**src/rtl/dg_pkg.sv**
```systemverilog
// Shared constants and helpers for the multi-channel gain/AGC block.
// Widths here set the defaults of the top-level parameters.
package dg_pkg;

  localparam int DG_IN_W    = 48;
  localparam int DG_OUT_W   = 16;
  localparam int DG_SHIFT_W = 6;
  localparam int SMAX       = DG_IN_W - DG_OUT_W;
  localparam int LEN_W      = $clog2(DG_IN_W + 1);

  typedef struct packed {
    logic valid;
    logic first;
    logic last;
  } s1_flags_t;

  function automatic logic [LEN_W-1:0] bitlen(
    input logic [DG_IN_W-1:0] v
  );
    logic [LEN_W-1:0] n;
    n = '0;
    for (int i = 0; i < DG_IN_W; i++)
      if (v[i]) n = LEN_W'(i + 1);
    return n;
  endfunction

  function automatic logic [DG_SHIFT_W-1:0] clamp_shift(
    input logic [DG_SHIFT_W:0] v
  );
    if (int'(v) > SMAX) return DG_SHIFT_W'(SMAX);
    return v[DG_SHIFT_W-1:0];
  endfunction

endpackage

```
**src/rtl/gain_lane.sv**
```systemverilog
// One lane of window select, round-half-up and saturation.
// Purely combinational; the top level registers the result.
module gain_lane
  import dg_pkg::*;
#(
  parameter int IN_W    = DG_IN_W,
  parameter int OUT_W   = DG_OUT_W,
  parameter int SHIFT_W = DG_SHIFT_W
) (
  input  logic [IN_W-1:0]    din,
  input  logic [SHIFT_W-1:0] shift,
  output logic [OUT_W-1:0]   dout,
  output logic               sat
);

  logic [IN_W-1:0] win;
  logic [IN_W-1:0] rsh;
  logic            rnd;
  logic            hi;
  logic [OUT_W:0]  sum;

  // shift down, add the bit just below the window, clip on overflow
  always_comb begin
    win  = din >> shift;
    rsh  = din >> (shift - SHIFT_W'(1));
    rnd  = (shift != '0) & rsh[0];
    hi   = |win[IN_W-1:OUT_W];
    sum  = {1'b0, win[OUT_W-1:0]}
         + {{OUT_W{1'b0}}, rnd};
    sat  = hi | sum[OUT_W];
    dout = sat ? '1 : sum[OUT_W-1:0];
  end

endmodule

```
**src/rtl/digital_gain_agc.sv**
```systemverilog
// Multi-channel gain stage with frame peak tracking and AGC.
// Two-cycle data path; shift chosen at frame start.
module digital_gain_agc
  import dg_pkg::*;
#(
  parameter int NUM_CH    = 4,
  parameter int IN_W      = DG_IN_W,
  parameter int OUT_W     = DG_OUT_W,
  parameter int FRAME_LEN = 512,
  parameter int CNT_W     = $clog2(FRAME_LEN),
  parameter int SHIFT_W   = DG_SHIFT_W
) (
  input  logic                    clk,
  input  logic                    rst,
  input  logic                    en_sync_in,
  input  logic [CNT_W-1:0]        cnt_sync_in,
  input  logic [NUM_CH*IN_W-1:0]  data_in,
  input  logic                    mode,
  input  logic [SHIFT_W-1:0]      manual_shift,
  input  logic [SHIFT_W-1:0]      agc_headroom,
  output logic [NUM_CH*OUT_W-1:0] data_out,
  output logic [NUM_CH-1:0]       sat_out,
  output logic                    en_sync_out,
  output logic [CNT_W-1:0]        cnt_sync_out,
  output logic [SHIFT_W-1:0]      cur_shift,
  output logic [IN_W-1:0]         frame_max,
  output logic                    frame_max_valid,
  output logic                    frame_sat
);

  logic               accept;
  logic               start;
  logic               last;
  logic               last_ok;
  logic               in_frame;
  logic [IN_W-1:0]    cur_max;
  logic [IN_W-1:0]    acc;
  logic [IN_W-1:0]    peak_now;
  logic [SHIFT_W-1:0] active_shift;
  logic [SHIFT_W-1:0] pending_shift;
  logic               pending_valid;
  logic [SHIFT_W-1:0] new_shift;
  logic [SHIFT_W-1:0] shift_sel;

  logic [NUM_CH*IN_W-1:0] d1;
  logic [SHIFT_W-1:0]     s1;
  logic                   en1;
  logic [CNT_W-1:0]       cnt1;
  s1_flags_t              f1;

  logic [NUM_CH*OUT_W-1:0] q2;
  logic [NUM_CH-1:0]       sat2;
  logic                    any_sat;
  logic                    sticky;
  logic                    sticky_nxt;

  logic [LEN_W-1:0]   fm_len;
  logic [SHIFT_W:0]   agc_raw;

  // stage 0: frame markers, sample peak, shift choice
  always_comb begin
    accept   = en_sync_in;
    start    = accept && (cnt_sync_in == '0);
    last     = accept
            && (cnt_sync_in == CNT_W'(FRAME_LEN - 1));
    last_ok  = last && (start || in_frame);
    cur_max  = '0;
    for (int k = 0; k < NUM_CH; k++)
      if (data_in[k*IN_W +: IN_W] > cur_max)
        cur_max = data_in[k*IN_W +: IN_W];
    peak_now = (start || cur_max > acc) ? cur_max : acc;
    new_shift = active_shift;
    unique case (1'b1)
      !mode:
        new_shift = clamp_shift({1'b0, manual_shift});
      mode && pending_valid:
        new_shift = pending_shift;
      mode && !pending_valid:
        new_shift = active_shift;
    endcase
    shift_sel = start ? new_shift : active_shift;
  end

  // frame tracking: active shift, running peak, frame membership
  always_ff @(posedge clk) begin
    if (rst) begin
      active_shift <= SHIFT_W'(SMAX);
      acc          <= '0;
      in_frame     <= 1'b0;
    end else begin
      if (start) active_shift <= new_shift;
      if (accept) acc <= peak_now;
      if (last) in_frame <= 1'b0;
      else if (start) in_frame <= 1'b1;
    end
  end

  // publish the completed frame's peak one cycle after its last sample
  always_ff @(posedge clk) begin
    if (rst) begin
      frame_max       <= '0;
      frame_max_valid <= 1'b0;
    end else begin
      frame_max_valid <= last_ok;
      if (last_ok) frame_max <= peak_now;
    end
  end

  // stage 1: register data, shift and frame markers
  always_ff @(posedge clk) begin
    if (rst) begin
      d1   <= '0;
      s1   <= '0;
      en1  <= 1'b0;
      cnt1 <= '0;
      f1   <= '0;
    end else begin
      d1   <= data_in;
      s1   <= shift_sel;
      en1  <= en_sync_in;
      cnt1 <= cnt_sync_in;
      f1   <= '{valid: accept, first: start, last: last_ok};
    end
  end

  for (genvar k = 0; k < NUM_CH; k++) begin : g_lane
    gain_lane #(
      .IN_W    (IN_W),
      .OUT_W   (OUT_W),
      .SHIFT_W (SHIFT_W)
    ) u_lane (
      .din   (d1[k*IN_W +: IN_W]),
      .shift (s1),
      .dout  (q2[k*OUT_W +: OUT_W]),
      .sat   (sat2[k])
    );
  end

  // saturation collected over accepted samples of the frame
  always_comb begin
    any_sat    = |sat2;
    sticky_nxt = (f1.first ? 1'b0 : sticky) | any_sat;
  end

  // stage 2: output registers and saturation snapshot
  always_ff @(posedge clk) begin
    if (rst) begin
      data_out     <= '0;
      sat_out      <= '0;
      en_sync_out  <= 1'b0;
      cnt_sync_out <= '0;
      cur_shift    <= '0;
      sticky       <= 1'b0;
      frame_sat    <= 1'b0;
    end else begin
      data_out     <= q2;
      sat_out      <= sat2;
      en_sync_out  <= en1;
      cnt_sync_out <= cnt1;
      cur_shift    <= s1;
      if (f1.valid) begin
        sticky <= f1.last ? 1'b0 : sticky_nxt;
        if (f1.last) frame_sat <= sticky_nxt;
      end
    end
  end

  // shift needed to fit the last peak, plus headroom
  always_comb begin
    fm_len  = bitlen(frame_max);
    agc_raw = (SHIFT_W+1)'(agc_headroom);
    if (fm_len > LEN_W'(OUT_W))
      agc_raw = agc_raw
              + (SHIFT_W+1)'(fm_len - LEN_W'(OUT_W));
  end

  // latch the AGC proposal the cycle after a new peak appears
  always_ff @(posedge clk) begin
    if (rst) begin
      pending_shift <= '0;
      pending_valid <= 1'b0;
    end else if (frame_max_valid) begin
      pending_shift <= clamp_shift(agc_raw);
      pending_valid <= 1'b1;
    end
  end

endmodule

```
**config.mk**
```make
export PLATFORM = ihp-sg13g2
export DESIGN_NAME = digital_gain_agc
export DESIGN_NICKNAME = d
export VERILOG_FILES = /design/src/rtl/dg_pkg.sv /design/src/rtl/gain_lane.sv /design/src/rtl/digital_gain_agc.sv
export SDC_FILE = /design/constraint.sdc
export NUM_CORES = 2
export LEC_CHECK = 0
export BUFFER_PORTS_ARGS = -buffer_cell sg13g2_buf_2
export CAP_MARGIN = 20
export CORE_ASPECT_RATIO = 2
export CORE_MARGIN = 24
export CORE_UTILIZATION = 57
export CTS_CLUSTER_DIAMETER = 120
export DETAILED_ROUTE_END_ITERATION = 6
export GPL_ROUTABILITY_DRIVEN = 0
export PLACE_DENSITY = 0.8
export SETUP_SLACK_MARGIN = 0.02
export SLEW_MARGIN = 15
export SYNTH_ARGS = -nofsm -noshare
export SYNTH_HDL_FRONTEND = slang
export SYNTH_SLANG_ARGS = --single-unit
```
**constraint.sdc**
```tcl
create_clock -name clk -period 6.1 [get_ports clk]
set_input_delay 0.915 -clock clk [delete_from_list [all_inputs] [get_ports clk]]
set_output_delay 0.915 -clock clk [all_outputs]
set_load 0.005 [all_outputs]
```
Word level (Yosys, flattened, before mapping)
Cells that the tools add are included.
{"block": "word_totals", "register_bits": 406, "word_cells": 142, "output_inout_bits": 134, "in_bits": 217}
{"block": "op_classes", "n_mux": 72, "n_addsub": 7, "bitwise_logic": 9, "n_shift": 8, "order_cmp": 8, "n_eq_ne": 1, "n_reduce_logical": 18}
{"operator": "$mux 6", "count": 53}
{"operator": "$mux 48", "count": 5}
{"operator": "$gt 48x48->1", "count": 4}
{"operator": "$shr 48x6->1", "count": 4}
{"operator": "$shr 48x6->48", "count": 4}
{"operator": "$reduce_or 32->1", "count": 4}
{"operator": "$add 16x1->17", "count": 4}
{"operator": "$mux 16", "count": 4}
{"operator": "$gt 48x1->1 const B", "count": 1}
{"operator": "$pmux 6 s3", "count": 1}
{"operator": "$eq 9x9->1 const B", "count": 1}
{"operator": "$logic_not 9->1", "count": 1}
{"operator": "$mux 1", "count": 8}
{"operator": "$add 6x7->7", "count": 1}
{"operator": "$gt 7x6->1 const B", "count": 1}
{"operator": "$mux 7", "count": 1}
{"operator": "$sub 6x5->7 const B", "count": 1}
{"operator": "$gt 6x5->1 const B", "count": 1}
{"operator": "$gt 6x6->1 const B", "count": 1}
{"operator": "$reduce_bool 6->1", "count": 1}
{"operator": "$sub 6x1->6 const B", "count": 1}
{"operator": "$logic_and 1x1->1", "count": 5}
{"operator": "$or 1x1->1", "count": 5}
{"operator": "$and 1x1->1", "count": 4}
{"operator": "other kinds (5)", "count": 7}

Depth between registers and ports, before layout
{"block": "logic_depth", "depth_word": 56, "mapped_depth": 50, "ltp_nobuf": 29}

Cells and area by module
From an unflattened synthesis, not the netlist that was laid out.
{"block": "hier_totals", "hier_cells": 5575, "area_unflattened_um2": 80387.8}
{"mod": "digital_gain_agc", "instances": 1, "cells_per_inst": 3319, "area_per_inst_um2": 48590.9, "seq_area_each_um2": 19644.5}
{"mod": "gain_lane", "instances": 4, "cells_per_inst": 564, "area_per_inst_um2": 7949.2, "seq_area_each_um2": 0.0}

Least setup slack after synthesis
Ideal clock, no wire load.
{"block": "synth_path", "path_kind": "input to register", "start": "in data_in[88]", "end": "reg acc[15]", "arrival_time_ns": 6.142, "setup_time_ns": 0.118, "path_buffers": 17, "path_slack_ns": -0.161, "required_time_ns": 5.982, "cell_stages": 46, "path_cell_list": "buf_4 -> xor2_1 -> or4_1 -> nor4_2 -> and4_1 -> a221oi_1 -> buf_4 -> mux2_2 -> a21o_1 -> buf_8 -> buf_16 -> mux2_1 -> buf_8 -> a22oi_1 -> nand4_1 -> nor4_2 -> and2_1 -> buf_8 -> [10 not listed] -> and2_2 -> buf_8 -> a21oi_2 -> buf_8 -> nor2_2 -> buf_8 -> mux2_1 -> buf_4 -> a221oi_1 -> nand4_1 -> or3_1 -> or2_1 -> nor4_2 -> buf_8 -> nor3_2 -> buf_8 -> buf_16 -> mux2_1"}
{"block": "synth_between", "elab_chain_cells": 9}
{"item": "start: declaration", "line": "digital_gain_agc.sv:17", "text": "input logic [NUM_CH*IN_W-1:0] data_in,"}
{"item": "$gt 48x48->1", "line": "digital_gain_agc.sv:69", "text": "if (data_in[k*IN_W +: IN_W] > cur_max)"}
{"item": "$mux 48 (*)", "line": "digital_gain_agc.sv:69"}
{"item": "$gt 48x48->1", "line": "digital_gain_agc.sv:69"}
{"item": "$mux 48 (*)", "line": "digital_gain_agc.sv:69"}
{"item": "$gt 48x48->1", "line": "digital_gain_agc.sv:69"}
{"item": "$mux 48 (*)", "line": "digital_gain_agc.sv:69"}
{"item": "$gt 48x48->1", "line": "digital_gain_agc.sv:71", "text": "peak_now = (start || cur_max > acc) ? cur_max : acc;"}
{"item": "$logic_or 1x1->1", "line": "digital_gain_agc.sv:71"}
{"item": "$mux 48 (*)", "line": "digital_gain_agc.sv:71"}
{"item": "end signal: assignment", "line": "digital_gain_agc.sv:92", "text": "if (accept) acc <= peak_now;"}
{"item": "end: declaration", "line": "digital_gain_agc.sv:37", "text": "logic [IN_W-1:0] acc;"}
Every way passes the cells marked *; elsewhere a longest branch is shown, timed or not.
A chain may end at the register's enable or synchronous reset.

Worst setup path in the final report
{"block": "layout_path", "start": "in data_in[41]", "end": "reg acc[36]"}
{"block": "layout_between", "elab_chain_cells": 11}
{"item": "$gt 48x1->1", "line": "digital_gain_agc.sv:69"}
{"item": "$mux 48 (*)", "line": "digital_gain_agc.sv:69"}
{"item": "$gt 48x48->1", "line": "digital_gain_agc.sv:69"}
{"item": "$mux 48 (*)", "line": "digital_gain_agc.sv:69"}
{"item": "$gt 48x48->1", "line": "digital_gain_agc.sv:69"}
{"item": "$mux 48 (*)", "line": "digital_gain_agc.sv:69"}
{"item": "$gt 48x48->1", "line": "digital_gain_agc.sv:69"}
{"item": "$mux 48 (*)", "line": "digital_gain_agc.sv:69"}
{"item": "$gt 48x48->1", "line": "digital_gain_agc.sv:71"}
{"item": "$logic_or 1x1->1", "line": "digital_gain_agc.sv:71"}
{"item": "$mux 48 (*)", "line": "digital_gain_agc.sv:71"}
Marked as above.

==> reports/metrics.yaml <==
floorplanning:
  rows: 131
  num_tap_cells: 0
  die_h_um: 546.7
  start_util_pct: 57.45
  die_x_um: 297.3
  io_pins: 351
  core_area_um2: 123400
  die-area_um2: 162500
grt:
  grt_first_pass_wirelength_mm: 314.3
  grt_pass1_vias: 40550
  gr-total-overflow: 0
  grt_usage_pct: 17.22
  grt_max_degree: 9
  antenna_found_initial: 0
clock_network:
  clk_pin_slew_worst_paths_ps: 30
  cts_tree: "done"
  cts_inserted_buffers: 60
  cts_root_buffer: "buf_16"
  htreeDepth: 3
  clockBufferDepth: 3
  clock_latency_ps: 310
  cts_num_sinks: 401
  hold_buffers: 0
timing:
  maxSlewViolCount: 0
  hold_viol: 0
  fmax_mhz: 136.4
  finalClockSkew_ps: 7.198
  period_share_pct: 120.1
  worst_slack_ps: -1229
  setup-tns-final_ps: -111780
  slew_headroom_pct: 70.74
  post-route-min-period_ps: 7329
  drv_fanout: 0
  rsz0062_at_grt: "yes"
  worst_pin_slew_ps: 733.6
  setup-violations-final: 96
  hold_ws_ps: 254.0
synth:
  synth_cell_type_count: 47
  seq_area_frac_synth_pct: 27.72
  synth-seq-cells: 401
  postSynthCellCount: 5086
  avgSynthCellArea_um2: 13.93
  netlist_area_um2: 70870
  yosysWarnings: 1
  synth_flop_cell: "dfrbpq_1"
power_and_ir_drop:
  power.total_mw: 8.471
  p_per_area_nw_per_um2: 101.1
  vdd_drop_max_mv: 2.686
  power.leakage_nw: 2996
worst_setup_path:
  critPathSlowestCell: "a221oi_1"
  max_stage_delay_ps: 340
  cp_data_required_time_ps: 6280
  crit_arrival_ps: 7510
  cp-end-kind: "flop"
  crit_fanout: 8
  worstSetupStartpointType: "input pin"
  critPathKind: "input pin to flop"
  crit_top_cell: "buf_8"
route:
  wirelength_mm: 222.8
  ant_nets: 0
  drc: 0
  vias_per_cell: 7.021
  wl_metal2_mm: 96.26
  wl_per_cell_um: 34.88
  metal3_length_mm: 74.42
  drt_pass1_iterations: 6
  vias: 44840
  drt-initial-drc-count: 5326
  wl_metal4_mm: 51.64
cells_and_area:
  stdcell_area_um2: 83800
  multi_input_area_um2: 43520
  nNetsFinal: 6598
  drive_gt1_share_pct: 10.46
  utilization_pct: 67.93
  seq_area_um2: 19640
  area_growth_pct: 18.25
  fill_cells: 6143
placement:
  port_buffers: 350
  hpwl_mm: 188.8
  place_area_um2: 79320
job:
  drv_cap: 0
min_path:
  holdCritPathClass: "flop to flop"
status:
  status: "finished, violations left"
  violations: "setup timing"
## cell type report
| cell class | count | area share, % |
|---|---|---|
| Inverter | 258 | 1.695 |
| Sequential cell | 401 | 23.44 |
| Clock buffer | 66 | 3.572 |
| Multi-Input combinational cell | 3798 | 51.93 |
| Antenna cell | 1 | 0.006495 |
| Timing Repair Buffer | 1461 | 15.87 |
| Clock inverter | 1 | 0.008660 |
| Tie cell | 401 | 3.473 |
## cells by family after synthesis
kind of cell | after synthesis | share of synthesized area (%)
other | 1 | 0.01024
and+or+nand+nor | 1900 | 23.47
AOI/OAI and AO/OA | 1037 | 14.61
xor gates and xnor gates | 141 | 2.888
muxes | 720 | 20.28
DFF | 401 | 27.72
buffers and inverters | 886 | 11.03
## cell usage in the layout, fill, tap and decap left out, drive strengths merged, types with 108 or more instances in the layout
master / n
xnor2: 108
nand3: 138
buf: 1527
a22oi: 137
dfrbpq: 401
mux2: 655
a21oi: 397
nand2: 340
nor2b: 146
nand2b: 115
nor3: 123
o21ai: 365
tiehi: 401
inv: 259
nor2: 575
## worst max-delay path: cells and delay by family
kind	cells	cell delay, ps
AND/OR/NAND/NOR	13	2150
buffers and inverters	17	1820
AO/OA/AOI/OAI	10	1730
multiplexers	5	790
XOR/XNOR	1	100
## per-stage QoR
stage | setup WS [ps] | instances
after global placement | -1614 | 6256
after global routing | -1338 | 6386
after detailed placement | -1820 | 6258
after CTS | -951.9 | 6365
final | -1229 | 6387
after floorplan | -86.61 | 5486
## sequential cells by signal (all words and copies together) (netlist names), 3 cells and up
| signal | cells |
|---|---|
| acc | 48 |
| sat_out | 4 |
| data_out | 64 |
| f1 | 3 |
| frame_max | 48 |
| cur_shift | 6 |
| cnt1 | 9 |
| pending_shift | 6 |
| d1 | 192 |
| cnt_sync_out | 9 |
| active_shift | 6 |
## what timing repair did
action | in CTS | in global routing
setup buffers | 42 | 21
resized for setup | 79 | 24
endpoints found under the setup margin | 96 | 96
pin swaps | 72 | 61
## metal layers
layer / vias up / global-route usage, % / share of wire (%)
Metal5: - / 0 / 0.22
Metal3: 4196 / 19.93 / 33
Metal4: 168 / 10.33 / 23
Metal1: 20160 / - / -
Metal2: 20310 / 42.17 / 43
## cell usage after synthesis (2+ instances only)
cell           count  area, µm²
dlygate4sd2_1      7      101.6
and4_1            18      261.3
nand2_2            3      32.66
nand2_1          337       2446
nor4_1            61      664.1
dfrbpq_1         401      19640
mux2_2             4      79.83
nor2_1           574       4166
buf_4             64      929.0
xor2_1            33      479.0
buf_2             52      471.7
nand2b_2           2      29.03
nor3_1           122       1107
nor2b_1          146       1325
a21oi_2            8      116.1
nand3b_1          64      812.9
mux2_1           651      11810
or2_1             59      535.2
a21oi_1          389       3529
buf_8             54       1274
buf_16             9      408.2
inv_2              3      21.77
a22oi_1          137       1486
nand2b_1         113       1025
or4_1             47      682.2
nand4_1           75      816.5
a221oi_1          86       1248
inv_1            253       1377
and2_1           102      925.3
mux4_1            65       2477
xnor2_1          108       1568
and3_1            16      203.2
a21o_1            51      647.7
o21ai_1          365       3311
nand3_1          138       1252
inv_4              2      21.77
buf_1            442       3208
nor4_2             6      130.6
or3_1             11      139.7
## power breakdown
part           total, mW  internal (mW)  switching, mW
Clock               2.41           1.57          0.834
Combinational       2.24           1.01           1.23
Sequential          3.82           3.73         0.0891
Total               8.47           6.31           2.15
## worst paths after layout
path              cells past startpoint  slack (ps)             from               to
setup / recovery                     46       -1230      data_in[41]          acc[36]
hold / removal                        1         250          cnt1[5]  cnt_sync_out[5]
setup reg to reg                     31         740  active_shift[1]        frame_sat
hold reg to reg                       1         250          cnt1[5]  cnt_sync_out[5]
Power figures use the tool's default switching activity.
